===== src/rtl/shared_adder_arbiter_pkg.sv =====
// Shared definitions for the shared adder arbiter: op codes, FSM states, default width.
// Latency: none (types and constants only).
// Backpressure: not applicable.
package shared_adder_arbiter_pkg;

  localparam int WIDTH_DEF = 32;

  typedef enum logic [1:0] {
    OP_ADD = 2'b00,
    OP_INC = 2'b01,
    OP_SUB = 2'b10,
    OP_RSV = 2'b11
  } op_e;

  typedef enum logic [1:0] {
    IDLE  = 2'b00,
    ISSUE = 2'b01,
    EXEC  = 2'b10,
    RESP  = 2'b11
  } state_e;

endpackage


===== src/rtl/shared_adder_arbiter_if.sv =====
// Bundles both request ports, the operand-select mux hookup and the response channel.
// Latency: none (wiring only).
// Backpressure: requests by valid/ready pulse, response by valid held until ready.
interface shared_adder_arbiter_if
  import shared_adder_arbiter_pkg::*;
#(
  parameter int WIDTH = WIDTH_DEF
);

  logic             req0_valid;
  logic             req0_ready;
  logic [1:0]       req0_op;
  logic [WIDTH-1:0] req0_x;
  logic [WIDTH-1:0] req0_y;

  logic             req1_valid;
  logic             req1_ready;
  logic [1:0]       req1_op;
  logic [WIDTH-1:0] req1_x;
  logic [WIDTH-1:0] req1_y;

  logic [WIDTH-1:0] mux_a;
  logic [1:0]       mux_sel;
  logic [WIDTH-1:0] mux_out;

  logic             rsp_valid;
  logic             rsp_ready;
  logic             rsp_id;
  logic [WIDTH-1:0] rsp_result;
  logic             rsp_zero;
  logic             rsp_carry;
  logic             rsp_ovf;
  logic             rsp_err;

  // Arbiter side
  modport slave (
    input  req0_valid, req0_op, req0_x, req0_y,
    output req0_ready,
    input  req1_valid, req1_op, req1_x, req1_y,
    output req1_ready,
    output mux_a, mux_sel,
    input  mux_out,
    output rsp_valid, rsp_id, rsp_result, rsp_zero, rsp_carry, rsp_ovf, rsp_err,
    input  rsp_ready
  );

  // Requester / mux / consumer side
  modport master (
    output req0_valid, req0_op, req0_x, req0_y,
    input  req0_ready,
    output req1_valid, req1_op, req1_x, req1_y,
    input  req1_ready,
    input  mux_a, mux_sel,
    output mux_out,
    input  rsp_valid, rsp_id, rsp_result, rsp_zero, rsp_carry, rsp_ovf, rsp_err,
    output rsp_ready
  );

endinterface


===== src/rtl/shared_adder_arbiter_rr_arbiter2.sv =====
// Two-way arbiter: round-robin on last_grant, or port 0 always wins when fixed_prio_i is set.
// Latency: grant is combinational from req_i; last_grant updates on the take edge.
// Backpressure: grant only advances history when take_i is high.
module shared_adder_arbiter_rr_arbiter2 (
  input  logic       clk,
  input  logic       rst_n,
  input  logic [1:0] req_i,
  input  logic       fixed_prio_i,
  input  logic       take_i,
  output logic [1:0] gnt_o
);

  logic last_grant_q;
  logic last_grant_d;

  // One-hot grant: on a tie, round-robin favours the port that did not win last time
  always_comb begin
    gnt_o = 2'b00;
    if (fixed_prio_i) begin
      if (req_i[0])      gnt_o = 2'b01;
      else if (req_i[1]) gnt_o = 2'b10;
    end else if (req_i == 2'b11) begin
      gnt_o = last_grant_q ? 2'b01 : 2'b10;
    end else begin
      gnt_o = req_i;
    end
  end

  // Remember which port won whenever a grant is actually taken
  always_comb begin
    last_grant_d = last_grant_q;
    if (take_i && (gnt_o != 2'b00)) last_grant_d = gnt_o[1];
  end

  // Reset to port 1 so that port 0 wins the first tie
  always_ff @(posedge clk or negedge rst_n) begin
    if (!rst_n) last_grant_q <= 1'b1;
    else        last_grant_q <= last_grant_d;
  end

endmodule


===== src/rtl/shared_adder_arbiter.sv =====
// Shares one A/1/-A operand mux and adder between the ALU issue path (port 0) and PC/branch unit (port 1).
// Latency: 3 cycles from grant to rsp_valid; one op in flight, new grant at most every 4 cycles.
// Backpressure: reqN_ready only pulses in IDLE; response held until rsp_ready, which stalls further grants.
module shared_adder_arbiter
  import shared_adder_arbiter_pkg::*;
#(
  parameter int WIDTH      = WIDTH_DEF,
  parameter bit FIXED_PRIO = 1'b0
) (
  input logic                   clk,
  input logic                   rst_n,
  shared_adder_arbiter_if.slave bus
);

  localparam int MSB = WIDTH - 1;

  state_e           state_q;
  logic             id_q;
  logic [WIDTH-1:0] x_q;
  logic [WIDTH-1:0] mux_a_q;
  logic [1:0]       mux_sel_q;

  logic             rsp_valid_q;
  logic             rsp_id_q;
  logic [WIDTH-1:0] rsp_result_q;
  logic             rsp_zero_q;
  logic             rsp_carry_q;
  logic             rsp_ovf_q;
  logic             rsp_err_q;

  logic [1:0]       gnt;
  logic             idle;
  logic [WIDTH:0]   sum;
  logic             ovf;

  assign idle = (state_q == IDLE);

  shared_adder_arbiter_rr_arbiter2 u_rr_arbiter2 (
    .clk         (clk),
    .rst_n       (rst_n),
    .req_i       ({bus.req1_valid, bus.req0_valid}),
    .fixed_prio_i(FIXED_PRIO),
    .take_i      (idle),
    .gnt_o       (gnt)
  );

  // Adder on the sampled mux output; carry is the extra top bit, overflow from sign agreement
  always_comb begin
    sum = {1'b0, x_q} + {1'b0, bus.mux_out};
    ovf = (x_q[MSB] == bus.mux_out[MSB]) && (sum[MSB] != x_q[MSB]);
  end

  // Control FSM with issue register (x, id, mux drive) and response register
  always_ff @(posedge clk or negedge rst_n) begin
    if (!rst_n) begin
      state_q      <= IDLE;
      id_q         <= 1'b0;
      x_q          <= '0;
      mux_a_q      <= '0;
      mux_sel_q    <= 2'b00;
      rsp_valid_q  <= 1'b0;
      rsp_id_q     <= 1'b0;
      rsp_result_q <= '0;
      rsp_zero_q   <= 1'b0;
      rsp_carry_q  <= 1'b0;
      rsp_ovf_q    <= 1'b0;
      rsp_err_q    <= 1'b0;
    end else begin
      case (state_q)
        IDLE: begin
          if (bus.req0_valid || bus.req1_valid) begin
            // Mux drive is registered here so it is stable through ISSUE and EXEC
            id_q      <= gnt[1];
            x_q       <= gnt[1] ? bus.req1_x  : bus.req0_x;
            mux_a_q   <= gnt[1] ? bus.req1_y  : bus.req0_y;
            mux_sel_q <= gnt[1] ? bus.req1_op : bus.req0_op;
            state_q   <= ISSUE;
          end
        end
        ISSUE: begin
          state_q <= EXEC;
        end
        EXEC: begin
          // Reserved op drives select 11; the mux yields 0 so the result is just x
          rsp_valid_q  <= 1'b1;
          rsp_id_q     <= id_q;
          rsp_result_q <= sum[MSB:0];
          rsp_zero_q   <= (sum[MSB:0] == '0);
          rsp_carry_q  <= sum[WIDTH];
          rsp_ovf_q    <= ovf;
          rsp_err_q    <= (mux_sel_q == OP_RSV);
          state_q      <= RESP;
        end
        RESP: begin
          if (bus.rsp_ready) begin
            rsp_valid_q <= 1'b0;
            state_q     <= IDLE;
          end
        end
        default: state_q <= IDLE;
      endcase
    end
  end

  // Ready is masked by reset so no acceptance is signalled while the block is held
  assign bus.req0_ready = rst_n & idle & gnt[0];
  assign bus.req1_ready = rst_n & idle & gnt[1];

  assign bus.mux_a      = mux_a_q;
  assign bus.mux_sel    = mux_sel_q;

  assign bus.rsp_valid  = rsp_valid_q;
  assign bus.rsp_id     = rsp_id_q;
  assign bus.rsp_result = rsp_result_q;
  assign bus.rsp_zero   = rsp_zero_q;
  assign bus.rsp_carry  = rsp_carry_q;
  assign bus.rsp_ovf    = rsp_ovf_q;
  assign bus.rsp_err    = rsp_err_q;

endmodule


===== src/flat_wrapper.sv =====
// flat-port wrapper written by rule: the top's interface ports become plain ports
module shared_adder_arbiter_flat import shared_adder_arbiter_pkg::*;
#(
  parameter int WIDTH      = WIDTH_DEF,
  parameter bit FIXED_PRIO = 1'b0
)
  (clk, rst_n, bus_req0_valid, bus_req0_op, bus_req0_x, bus_req0_y, bus_req0_ready, bus_req1_valid, bus_req1_op, bus_req1_x, bus_req1_y, bus_req1_ready, bus_mux_a, bus_mux_sel, bus_mux_out, bus_rsp_valid, bus_rsp_id, bus_rsp_result, bus_rsp_zero, bus_rsp_carry, bus_rsp_ovf, bus_rsp_err, bus_rsp_ready);
  shared_adder_arbiter_if #(.WIDTH(WIDTH)) bus_i ();
  input logic clk;
  input logic rst_n;
  input wire logic [$bits(bus_i.req0_valid)-1:0] bus_req0_valid;
  input wire logic [$bits(bus_i.req0_op)-1:0] bus_req0_op;
  input wire logic [$bits(bus_i.req0_x)-1:0] bus_req0_x;
  input wire logic [$bits(bus_i.req0_y)-1:0] bus_req0_y;
  output wire logic [$bits(bus_i.req0_ready)-1:0] bus_req0_ready;
  input wire logic [$bits(bus_i.req1_valid)-1:0] bus_req1_valid;
  input wire logic [$bits(bus_i.req1_op)-1:0] bus_req1_op;
  input wire logic [$bits(bus_i.req1_x)-1:0] bus_req1_x;
  input wire logic [$bits(bus_i.req1_y)-1:0] bus_req1_y;
  output wire logic [$bits(bus_i.req1_ready)-1:0] bus_req1_ready;
  output wire logic [$bits(bus_i.mux_a)-1:0] bus_mux_a;
  output wire logic [$bits(bus_i.mux_sel)-1:0] bus_mux_sel;
  input wire logic [$bits(bus_i.mux_out)-1:0] bus_mux_out;
  output wire logic [$bits(bus_i.rsp_valid)-1:0] bus_rsp_valid;
  output wire logic [$bits(bus_i.rsp_id)-1:0] bus_rsp_id;
  output wire logic [$bits(bus_i.rsp_result)-1:0] bus_rsp_result;
  output wire logic [$bits(bus_i.rsp_zero)-1:0] bus_rsp_zero;
  output wire logic [$bits(bus_i.rsp_carry)-1:0] bus_rsp_carry;
  output wire logic [$bits(bus_i.rsp_ovf)-1:0] bus_rsp_ovf;
  output wire logic [$bits(bus_i.rsp_err)-1:0] bus_rsp_err;
  input wire logic [$bits(bus_i.rsp_ready)-1:0] bus_rsp_ready;
  assign bus_i.req0_valid = bus_req0_valid;
  assign bus_i.req0_op = bus_req0_op;
  assign bus_i.req0_x = bus_req0_x;
  assign bus_i.req0_y = bus_req0_y;
  assign bus_req0_ready = bus_i.req0_ready;
  assign bus_i.req1_valid = bus_req1_valid;
  assign bus_i.req1_op = bus_req1_op;
  assign bus_i.req1_x = bus_req1_x;
  assign bus_i.req1_y = bus_req1_y;
  assign bus_req1_ready = bus_i.req1_ready;
  assign bus_mux_a = bus_i.mux_a;
  assign bus_mux_sel = bus_i.mux_sel;
  assign bus_i.mux_out = bus_mux_out;
  assign bus_rsp_valid = bus_i.rsp_valid;
  assign bus_rsp_id = bus_i.rsp_id;
  assign bus_rsp_result = bus_i.rsp_result;
  assign bus_rsp_zero = bus_i.rsp_zero;
  assign bus_rsp_carry = bus_i.rsp_carry;
  assign bus_rsp_ovf = bus_i.rsp_ovf;
  assign bus_rsp_err = bus_i.rsp_err;
  assign bus_i.rsp_ready = bus_rsp_ready;
  shared_adder_arbiter #(.WIDTH(WIDTH), .FIXED_PRIO(FIXED_PRIO)) u_core (.clk(clk), .rst_n(rst_n), .bus(bus_i));
endmodule

===== config.mk =====
export PLATFORM = ihp-sg13g2
export DESIGN_NAME = shared_adder_arbiter_flat
export DESIGN_NICKNAME = d
export VERILOG_FILES = /design/src/rtl/shared_adder_arbiter_pkg.sv /design/src/rtl/shared_adder_arbiter_if.sv /design/src/rtl/shared_adder_arbiter_rr_arbiter2.sv /design/src/rtl/shared_adder_arbiter.sv /design/src/flat_wrapper.sv
export SDC_FILE = /design/constraint.sdc
export NUM_CORES = 1
export LEC_CHECK = 0
export BUFFER_PORTS_ARGS = -buffer_cell sg13g2_buf_4
export CAP_MARGIN = 15
export CORE_MARGIN = 22
export CORE_UTILIZATION = 53
export DETAILED_ROUTE_END_ITERATION = 16
export PLACE_DENSITY = 0.83
export SLEW_MARGIN = 20
export SYNTH_ARGS = -nofsm -noshare
export SYNTH_HDL_FRONTEND = slang
export SYNTH_SLANG_ARGS = --single-unit

===== constraint.sdc =====
create_clock -name clk -period 3.3 [get_ports clk]
set_clock_uncertainty 0.15 [all_clocks]
set_input_delay 0.33 -clock clk [delete_from_list [all_inputs] [get_ports clk]]
set_output_delay 0.33 -clock clk [all_outputs]
set_load 0.01 [all_outputs]

Word-level counts from Yosys, hierarchy flattened:

Index checks and enable logic that the tools add are counted.

* register bits: 108
* latch bits: 0
* memory bits (writable): 0
* ROM bits: 0
* input port bits: 169
* output and inout port bits: 74
* word-level logic and storage cells: 46
* memories: 0

* add/subtract/negate cells: 1
* multipliers: 0
* divide/modulo/power cells: 0
* order comparisons: 0
* equality and inequality tests: 9
* shift-type cells: 0
* multiplexer cells: 10
* bitwise gates (word level): 3
* reduce and logical (&&, ||, !) cells: 10

Operator list (number)
* $mux 32: 2
* $add 32x32->33: 1
* $logic_not 32->1: 1
* $mux 2: 5
* $eq 2x2->1 const B: 4
* $pmux 2 s4: 1
* $reduce_and 2->1: 3
* $ne 2x2->1 const B: 2
* $reduce_bool 2->1: 2
* $and 1x1->1: 3
* $eq 2x1->1 const B: 1
* $logic_and 1x1->1: 2
* $logic_not 2->1: 1
* $pmux 1 s2: 1
* $eq 1x1->1: 1
* $logic_or 1x1->1: 1
* $mux 1: 1
* $ne 1x1->1: 1

Depth between registers and ports, before layout:

Gate-level depths: netlist of the first run.

* word-level depth: 4
* mapped depth: 16
* mapped depth without buffers: 12

Cells and area by module:

A second synthesis of the first run with hierarchy kept.

* cells, all modules: 915
* area, all modules: 12998.0 um2

Modules (own cells, without submodules)
* shared_adder_arbiter: instances 1, cells each 905, area each 12867.4 um2, sequential area each 5241.8 um2
* shared_adder_arbiter_rr_arbiter2: instances 1, cells each 10, area each 130.6 um2, sequential area each 49.0 um2

Worst setup path after synthesis of the first run:

OpenSTA, ideal clock, no wires.

* path type: input -> register
* from: in bus_mux_out[0]
* to: reg u_core.rsp_zero_q, in the netlist u_core.bus.rsp_zero
* arrival time: 1990 ps
* data required time: 3021 ps
* setup slack: 1031 ps
* stages: 14
* path buffers: 2
* cell sequence: buf_4 -> nand3_1 -> a221oi_1 -> or3_1 -> buf_2 -> nand4_1 -> and3_1 -> xnor2_1 -> and4_1 -> and4_1 -> nand4_1 -> nor4_2 -> nand4_1 -> o21ai_1

* longest elaborated chain between the ends: 2

RTL lines
* start, declared: line flat_wrapper.sv:23 `input wire logic [$bits(bus_i.mux_out)-1:0] bus_mux_out;`
* $add 32x32->33: line shared_adder_arbiter.sv:49 `sum = {1'b0, x_q} + {1'b0, bus.mux_out};`
* $logic_not 32->1: line shared_adder_arbiter.sv:88 `rsp_zero_q <= (sum[MSB:0] == '0);`
* end signal, assigned: line shared_adder_arbiter.sv:88
* end, declared: line shared_adder_arbiter.sv:26 `logic rsp_zero_q;`

Every way passes these cells.
A chain may end at the register's enable or synchronous reset.

Worst setup path after layout of the first run:

* from: reg u_core.x_q[1]
* to: reg u_core.rsp_result_q[31], in the netlist u_core.bus.rsp_result[31]

* longest elaborated chain between the ends: 1

RTL lines
* start, declared: line shared_adder_arbiter.sv:19 `logic [WIDTH-1:0] x_q;`
* start signal, assigned: line shared_adder_arbiter.sv:74 `x_q <= gnt[1] ? bus.req1_x : bus.req0_x;`
* $add 32x32->33: line shared_adder_arbiter.sv:49
* end signal, assigned: line shared_adder_arbiter.sv:87 `rsp_result_q <= sum[MSB:0];`
* end, declared: line shared_adder_arbiter.sv:25 `logic [WIDTH-1:0] rsp_result_q;`

Every way passes these cells.

==> reports/metrics.cfg, run 1 <==
[clock_network]
clk-insertion-delay-late_ps=290
cts_root_buf=buf_8
ctsResizeCount=0
cts.sinks=108
numCtsBuffers=17
cts_tree=built
path_clk_slew_ps=30
hold_buffers=0
cts-htree-levels=4
clock_path_buffers=2
cts_setup_buffers=0

[yosys]
yosysTopAreaCellShare_pct=43.7
syn_area_sq_um=12100
netlist_top_cells_area=dfrbpq_1 (44%), nand2_1 (11%), a22oi_1 (6.5%)
syn_area_per_cell_sq_um=14.8
synth_cell_type_count=33
syn-num-nets=986
synth-seq-cells=108
yosysSeqAreaShare_pct=43.7
yosysTopAreaCell=dfrbpq_1
syn_inst=817
yosysWarnings=1

[floorplanning]
start_util_pct=54.5
die-width_um=195
core_area_sq_um=22200
tapCellCount=0
die_area_sq_um=38100
io_pins=243
die_h_um=195
rows=39

[grt]
use_metal2_pct=24.7
grt_start_max_net_pins=17
antenna_found_initial=0
grt_pass1_wl_um=47400
grt_use_metal3_pct=18.8
grt_pass1_vias=6728
use_metal4_pct=0.301
grt-ovfl-total=0
track_usage_pct=10.8
top_usage_layer=Metal2

[timing]
setup_violations=0
drv_fanout=1
fmax_mhz=390
hold_violations=0
slew_headroom_pct=74.6
rsz0062_at_grt=no
tns_ps=0
fin_crit_ps=2560
min_period_over_period_pct=77.7
worstMarginPinSlew_ps=637
drv_slew=0

[finish]
n_antenna_cell=0
syn_to_final_growth_pct=34.3
drive_gt1_share_pct=24.9
final_net_count=1242

[power_and_ir_drop]
vdd_drop_max_v=0.00507
finalPower_mw=6.69
leakagePower_nw=502
p_per_area_nw_per_um2=411

[worst_hold_path]
hold_depth=3
min_to=u_core.x_q[27]$_DFFE_PN0P_
min_path_type=in -> reg
hp-start=bus_req0_x[27]

[setup_path]
critPathCaptureType=flop
worstPathArrival_ps=2590
required_ps=3330
startpoint_type=flop
path_max_fanout=8
crit_type=reg -> reg
timing.rr.end=u_core.bus.rsp_result[31]$_DFFE_PN0P_
cp_slowest_stage_delay_ps=250
worstPathCellList=a22oi_1, nor4_1, or3_1, nand4_1, nand3_1, buf_1, a22oi_1, nor3_1, o21ai_1, a221oi_1, nor2_1, xnor2_1, mux2_1
cpMostUsedCell=a22oi_1
rr_worst_depth=13
reg2reg_setup_slack_ps=740
r2r-start=u_core.x_q[1]$_DFFE_PN0P_
cp_slowest_cell=dfrbpq_1

[outcome]
violations=max-fanout violations
status=finished with violations

[routing]
wirelength_metal2_um=15200
drtIter0Drc=322
vias_per_cell=6.03
metal3_length_um=15200
post_drt_wl_per_cell_um=29.0
drc=0
dr_wl_metal4_um=824
firstDrtPassIters=5
ant_nets=0
via_count=6484
wl_um=31200

[placed_design]
place.detailed.hpwl_um=25800
gp_congestion=0.638
io_buffers=242

[flow_run]
max_cap_violations=0

-- placed cells by master (no fill, tap or decap), types with 21 or more instances in the layout --
master	count
a21oi_1	25
buf_1	68
a22oi_1	73
nor2_1	34
nand2_1	184
inv_1	25
dfrbpq_1	108
o21ai_1	60
xnor2_1	36
and2_1	21
nor3_1	24
xor2_1	27
buf_4	242
-- worst max-delay path, delay by kind of cell (launching register included) --
kind / cells / cell delay, ps
AOI/OAI and AO/OA: 4 / 570
muxes: 1 / 130
xor gates and xnor gates: 1 / 130
DFF: 1 / 250
and+or+nand+nor: 6 / 1020
buffers and inverters: 1 / 190
-- flip-flops by register name, indices dropped and copies added, names as in the netlist --
signal,cells
u_core.x_q,32
u_core.bus.mux_sel,2
u_core.bus.rsp_zero,1
u_core.bus.rsp_id,1
u_core.bus.rsp_carry,1
u_core.state_q,2
u_core.bus.rsp_valid,1
u_core.bus.rsp_ovf,1
u_core.bus.rsp_err,1
u_core.bus.mux_a,32
u_core.id_q,1
u_core.bus.rsp_result,32
u_core.u_rr_arbiter2.last_grant_q,1
-- layout make-up --
| type | count | area [sq um] |
|---|---|---|
| multi-input cells | 614 | 6090 |
| fillers | 1036 | 5940 |
| flip-flops and latches | 108 | 5290 |
| repair buffers | 311 | 4020 |
| clock buffers | 17 | 749 |
| inverters | 21 | 114 |
| clock inverters | 4 | 21.8 |
-- cells by family after synthesis --
kind of cell              Yosys count  share of synthesized area (%)
AOI/OAI and AO/OA                 186                           16.1
DFF                               108                           43.7
muxes                              16                           2.40
and+or+nand+nor                   349                           24.2
buffers and inverters              95                           6.09
xor gates and xnor gates           63                           7.55
-- cells in the mapped netlist, drive strengths merged --
cell and instances:
nand3b 2, nor2 35, inv 21, and4 3
nand2 184, xnor2 36, or4 2, or2 9
or3 6, nor3 26, xor2 27, a221oi 14
a21o 11, nor2b 8, nand3 15, a21oi 28
dfrbpq 108, o21ai 60, and2 21, mux2 16
and3 10, nand2b 10, buf 74, a22oi 73
nor4 10, nand4 8
-- worst max-delay path by stage --
stage	slack, ps	end	depth (start not counted)	startpoint
6_report	740	u_core.bus.rsp_result[31]$_DFFE_PN0P_	13	u_core.x_q[1]$_DFFE_PN0P_
3_5_place_dp	680	u_core.bus.rsp_result[31]$_DFFE_PN0P_	14	bus_mux_out[1]
3_3_place_gp	740	u_core.bus.rsp_zero$_DFFE_PN0P_	14	bus_mux_out[1]
5_1_grt	540	u_core.bus.rsp_zero$_DFFE_PN0P_	13	u_core.x_q[1]$_DFFE_PN0P_
4_1_cts	780	u_core.bus.rsp_zero$_DFFE_PN0P_	13	u_core.x_q[1]$_DFFE_PN0P_
2_1_floorplan	1030	u_core.bus.rsp_zero$_DFFE_PN0P_	14	bus_mux_out[0]
-- routing by layer --
layer | part of all wire [%] | vias up
Metal2 | 49 | 2958
Metal4 | 2.6 | 0
Metal5 | 0 | -
Metal1 | - | 3403
Metal3 | 49 | 123
-- metrics by stage --
step                      hold WS (ps)  setup slack (ps)  cell area [sq um]  utilization (%)  cells
after floorplan                    137              1030              12100                -    817
after CTS                         16.3               778              16300             73.3   1075
after detailed placement           129               679              15500             69.8   1054
after global placement             125               738              15500             69.8   1054
after global routing              13.3               539              16300             73.3   1075
final                             38.2               735              16300             73.3   1075
-- power breakdown --
part | total, mW | switching, mW | internal (mW)
Combinational | 2.58 | 1.33 | 1.26
Sequential | 3.00 | 0.342 | 2.65
Clock | 1.11 | 0.382 | 0.729
Total | 6.69 | 2.05 | 4.64
Note: power is estimated with default switching activity, not from simulation.
==> run 2: changes to the inputs <==
- CORE_UTILIZATION: 53 -> 48
- PLACE_DENSITY: 0.83 -> 0.79
- clock period: 3.3 -> 2.15 ns (I/O delays scaled with it)
==> reports/metrics.cfg, run 2 (same netlist as run 1, synthesis figures left out) <==
[routing]
firstDrtPassIters=4  ; -1
post_drt_wl_per_cell_um=28.7  ; -0.92%
drc=0  ; unchanged
dr_wl_metal4_um=1850  ; +120%
routed.top_layer=Metal5
via_count=8001  ; +23%
metal3_length_um=17200  ; +13%
ant_nets=0  ; unchanged
wirelength_metal2_um=19400  ; +28%
wl_um=38500  ; +24%
vias_per_cell=5.97  ; -1.1%
drtIter0Drc=493  ; +53%

[placed_design]
place.detailed.hpwl_um=27200  ; +5.3%
dp.cells=1164  ; +10%
gp_congestion=0.639  ; about the same
io_buffers=242  ; unchanged
place_area_sq_um=16300  ; +5.3%
dp_slack_ps=-207  ; -886 ps

[power_and_ir_drop]
p_comb_share_pct=46.9  ; +8.3 points
leakagePower_nw=522  ; +4.1%
netSwitchingFraction_pct=30.1  ; -0.54 points
p_per_area_nw_per_um2=609  ; +48%
power_frac_clock_pct=14.3  ; -2.3 points
vdd_drop_max_v=0.0196  ; +290%
power.switching_mw=3.59  ; +75%
finalPower_mw=11.9  ; +78%
p_int_mw=8.33  ; +79%
pwr-share-seq_pct=38.7  ; -6.1 points

[grt]
antenna_found_initial=0  ; unchanged
grt_pass1_wl_um=57200  ; +21%
grt-ovfl-total=0  ; unchanged
grt_start_max_net_pins=17  ; unchanged
track_usage_pct=12.2  ; +1.4 points
grt_pass1_vias=7966  ; +18%

[timing]
fmax_mhz=425  ; +8.9%
min_period_over_period_pct=110  ; +32 points
hold_slack_ps=54.2  ; +16.0 ps
slew_headroom_pct=90.0  ; +15 points
fin_crit_ps=2360  ; -209 ps
worstMarginPinSlew_ps=251  ; -386 ps
setup_violations=8  ; +8
layout_setup_ws_ps=-205  ; -941 ps
drv_slew=0  ; unchanged
rsz0062_at_grt=yes
drv_fanout=1  ; unchanged
tns_ps=-1020  ; -1020 ps
hold_violations=0  ; unchanged

[setup_path]
crit_type=reg -> reg
startpoint_type=flop
path_max_fanout=4  ; -4
required_ps=2160  ; -1170 ps
worstPathArrival_ps=2370  ; -220 ps
critPathCaptureType=flop
reg2reg_setup_slack_ps=-210  ; -940 ps

[floorplanning]
die-width_um=203  ; +3.9%
core_area_sq_um=24500  ; +10%
rows=41  ; +5.1%
start_util_pct=49.4  ; -5.2 points
die_area_sq_um=41200  ; +8.0%
io_pins=243  ; unchanged
tapCellCount=0  ; unchanged
die_h_um=203  ; +3.9%

[finish]
final_util_pct=79.7  ; +6.5 points
stdcell_count=1341  ; +25%
final_net_count=1508  ; +21%
n_antenna_cell=0  ; unchanged
syn_to_final_growth_pct=61.5
drive_gt1_share_pct=22.7  ; -2.2 points
design_area_sq_um=19600  ; +20%
final_cell_mix=buf_4 (243), nand2_1 (184), buf_1 (179)
final_common_cell=buf_4

[clock_network]
cts_root_buf=buf_8
cts_tree=built
cts.sinks=108  ; unchanged
numCtsBuffers=17  ; unchanged
cts-htree-levels=4  ; unchanged
clock_path_buffers=2  ; unchanged
path_clk_slew_ps=30  ; about the same
clk-insertion-delay-late_ps=300  ; about the same

[outcome]
violations=max-fanout violations, negative setup slack
status=finished with violations

[worst_hold_path]
min_path_type=in -> reg

[flow_run]
max_cap_violations=0  ; unchanged

[run 2: cell types whose count changed in the layout (fill, tap and decap cells not counted), sizes merged]
cell | previous run | this run
buf | 328 | 459
dlygate4sd3 | 0 | 135
[run 2: power by group through the flow]
stage	Clock (mW)	Sequential, mW	Combinational [mW]
floorplan	0	4.46	2.49
global placement	0	4.57	4.25
detailed placement	0	4.58	4.36
CTS	1.72	4.58	5.32
global route	1.80	4.69	6.04
finish	1.71	4.62	5.59
[run 2: area by class of cell]
class / count / area [sq um]
repair buffers: 577 / 7230
clock inverters: 4 / 21.8
flip-flops and latches: 108 / 5300
inverters: 21 / 114
clock buffers: 17 / 749
multi-input cells: 614 / 6170
fillers: 913 / 4970
[run 2: what timing repair did]
| action | in CTS | in global routing |
|---|---|---|
| pin swaps | 4 | 36 |
| setup buffers | 5 | 17 |
| hold endpoints to repair | 68 | 0 |
| gates resized for setup | 12 | 11 |
| setup endpoints to repair | 8 | 40 |
| hold buffers | 135 | 0 |
[run 2: path summary, 6_finish.rpt]
check	start	endpoint	depth (start not counted)
setup / recovery	u_core.x_q[1]$_DFFE_PN0P_	u_core.bus.rsp_zero$_DFFE_PN0P_	13
hold / removal	bus_mux_out[31]	u_core.bus.rsp_carry$_DFFE_PN0P_	4
min in group asynchronous	rst_n	u_core.u_rr_arbiter2.last_grant_q$_DFFE_PN1P_	2
setup reg to reg	u_core.x_q[1]$_DFFE_PN0P_	u_core.bus.rsp_zero$_DFFE_PN0P_	13
hold reg to reg	u_core.bus.rsp_result[0]$_DFFE_PN0P_	u_core.bus.rsp_result[0]$_DFFE_PN0P_	2
max in group asynchronous	rst_n	u_core.x_q[20]$_DFFE_PN0P_	5
[run 2: metal layers]
layer   GRT usage [%]  vias to the layer above
Metal2           30.3                     3748
Metal5              0                        -
Metal4          0.427                        7
Metal1              -                     3958
Metal3           19.4                      288
[run 2: worst max-delay path, cell delays in order (launching register included)]
cell      delay (ps)
dfrbpq_2         200
nand3_1          130
a221oi_1         240
or3_1            180
buf_1             80
buf_1             90
mux2_1           110
and4_1           160
and4_1           150
and4_1           160
nand4_1          140
nor4_2           190
nand4_1          130
o21ai_1          110
==> run 3: changes to the inputs <==
- CORE_UTILIZATION: 48 -> 53
- PLACE_DENSITY: 0.79 -> 0.83
- SETUP_SLACK_MARGIN: default -> 0.02
- clock period: 2.15 -> 2.2 ns (I/O delays scaled with it)
==> reports/metrics.cfg, run 3 (same netlist as run 1, synthesis figures left out) <==
[grt]
grt_pass1_wl_um=64100  ; +12%
grt_pass1_vias=8292  ; +4.1%
grt_start_max_net_pins=17  ; unchanged
antenna_found_initial=0  ; unchanged
track_usage_pct=14.8  ; +2.6 points
grt-ovfl-total=0  ; unchanged

[setup_path]
worstPathArrival_ps=2420  ; +50 ps
required_ps=2220  ; +60 ps
path_max_fanout=4  ; unchanged
reg2reg_setup_slack_ps=-200  ; about the same
critPathCaptureType=flop
crit_type=reg -> reg
startpoint_type=flop

[power_and_ir_drop]
power.switching_mw=3.81  ; +6.3%
vdd_drop_max_v=0.0127  ; -36%
leakagePower_nw=403  ; -23%
netSwitchingFraction_pct=32.0  ; +1.9 points
p_comb_share_pct=47.5  ; +0.6 points
pwr-share-seq_pct=38.2  ; -0.5 points
p_per_area_nw_per_um2=616  ; +1.2%
p_int_mw=8.11  ; -2.6%
power_frac_clock_pct=14.3  ; about the same

[timing]
tns_ps=-1130  ; -108 ps
min_period_over_period_pct=109  ; -0.24 points
layout_setup_ws_ps=-205  ; +0.422 ps
drv_slew=0  ; unchanged
setup_violations=9  ; +1
fmax_mhz=416  ; -2.1%
drv_fanout=1  ; unchanged
rsz0062_at_grt=yes
worstMarginPinSlew_ps=317  ; +66.7 ps
hold_violations=0  ; unchanged
slew_headroom_pct=87.3  ; -2.7 points
fin_crit_ps=2400  ; +49.6 ps

[finish]
final_cell_mix=buf_4 (242), nand2_1 (183), buf_1 (154)
final_net_count=1476  ; -2.1%
final_util_pct=87.1  ; +7.3 points
stdcell_count=1309  ; -2.4%
final_common_cell=buf_4
syn_to_final_growth_pct=59.6
n_antenna_cell=0  ; unchanged
drive_gt1_share_pct=23.7  ; +0.94 points

[routing]
drc=0  ; unchanged
post_drt_wl_per_cell_um=33.3  ; +16%
firstDrtPassIters=5  ; +1
vias_per_cell=6.52  ; +9.3%
metal3_length_um=18100  ; +5.5%
ant_nets=0  ; unchanged
drtIter0Drc=764  ; +55%
via_count=8539  ; +6.7%
dr_wl_metal4_um=4450  ; +140%
wl_um=43600  ; +13%
wirelength_metal2_um=21000  ; +7.8%

[floorplanning]
die_h_um=195  ; -3.8%
tapCellCount=0  ; unchanged
rows=39  ; -4.9%
start_util_pct=54.5  ; +5.2 points
die-width_um=195  ; -3.8%
die_area_sq_um=38100  ; -7.4%
core_area_sq_um=22200  ; -9.5%
io_pins=243  ; unchanged

[flow_run]
max_cap_violations=0  ; unchanged

[worst_hold_path]
min_path_type=in -> reg

[clock_network]
cts_tree=built
cts.sinks=108  ; unchanged
clk-insertion-delay-late_ps=300  ; about the same
cts_root_buf=buf_8
numCtsBuffers=17  ; unchanged
path_clk_slew_ps=30  ; about the same
cts-htree-levels=4  ; unchanged
clock_path_buffers=2  ; unchanged

[placed_design]
dp.cells=1120  ; -3.8%
dp_slack_ps=-211  ; -4.07 ps
gp_congestion=0.638  ; -0.16%
io_buffers=242  ; unchanged
place.detailed.hpwl_um=26700  ; -2.0%

[outcome]
status=finished with violations
violations=max-fanout violations, negative setup slack

==> run 3: power by group through the flow <==
stage / clock network, mW / logic (mW) / registers (mW)
after floorplan: 0 / 2.43 / 4.36
after global placement: 0 / 4.02 / 4.47
after detailed placement: 0 / 4.14 / 4.48
after CTS: 1.69 / 5.21 / 4.48
after global routing: 1.78 / 6.08 / 4.62
final: 1.71 / 5.66 / 4.55
==> run 3: worst paths after layout <==
check / start / end / cells after the start
worst max-delay path: u_core.x_q[0]$_DFFE_PN0P_ / u_core.bus.rsp_zero$_DFFE_PN0P_ / 15
worst min-delay path: bus_req1_y[2] / u_core.bus.mux_a[2]$_DFFE_PN0P_ / 3
worst max register to register: u_core.x_q[0]$_DFFE_PN0P_ / u_core.bus.rsp_zero$_DFFE_PN0P_ / 15
worst min register to register: u_core.bus.rsp_result[23]$_DFFE_PN0P_ / u_core.bus.rsp_result[23]$_DFFE_PN0P_ / 2
max in group asynchronous: rst_n / u_core.bus.rsp_result[21]$_DFFE_PN0P_ / 5
min in group asynchronous: rst_n / u_core.bus.mux_a[19]$_DFFE_PN0P_ / 2
==> run 3: stage by stage <==
step                hold slack, ps  instance area [sq um]  total power, mW
global route                  22.0                  19300             12.5
floorplan                      137                  12100             6.79
global placement               123                  16000             8.50
finish                        42.8                  19300             11.9
CTS                           4.70                  19200             11.4
detailed placement             129                  16000             8.62
==> run 3: final cells by class <==
cell class / instances / area [sq um]
flip-flops and latches: 108 / 5300
clock inverters: 4 / 21.8
fillers: 677 / 2870
multi-input cells: 614 / 6220
clock buffers: 17 / 749
inverters: 21 / 114
repair buffers: 545 / 6950
==> run 3: per-layer routing <==
layer	global-route usage (%)	part of all wire, %
Metal5	0	0.087
Metal3	21.7	42
Metal4	1.63	10
Metal2	38.1	48
==> run 3: critical path: stages, from the launching register on <==
cell	delay (ps)
dfrbpq_2	190
buf_1	100
a22oi_1	110
nor4_1	70
buf_1	80
nor4_2	230
a221oi_1	140
buf_2	130
nor4_1	140
o21ai_1	110
xnor2_1	140
nor3_1	140
nand4_1	130
nor4_2	150
nand4_1	130
o21ai_1	110
==> run 3: what timing repair did <==
item,CTS,global route
hold endpoints to repair,69,0
endpoints found under the setup margin,5,60
pin swaps,23,23
hold buffers,131,0
setup buffers,32,14
resized for setup,15,23
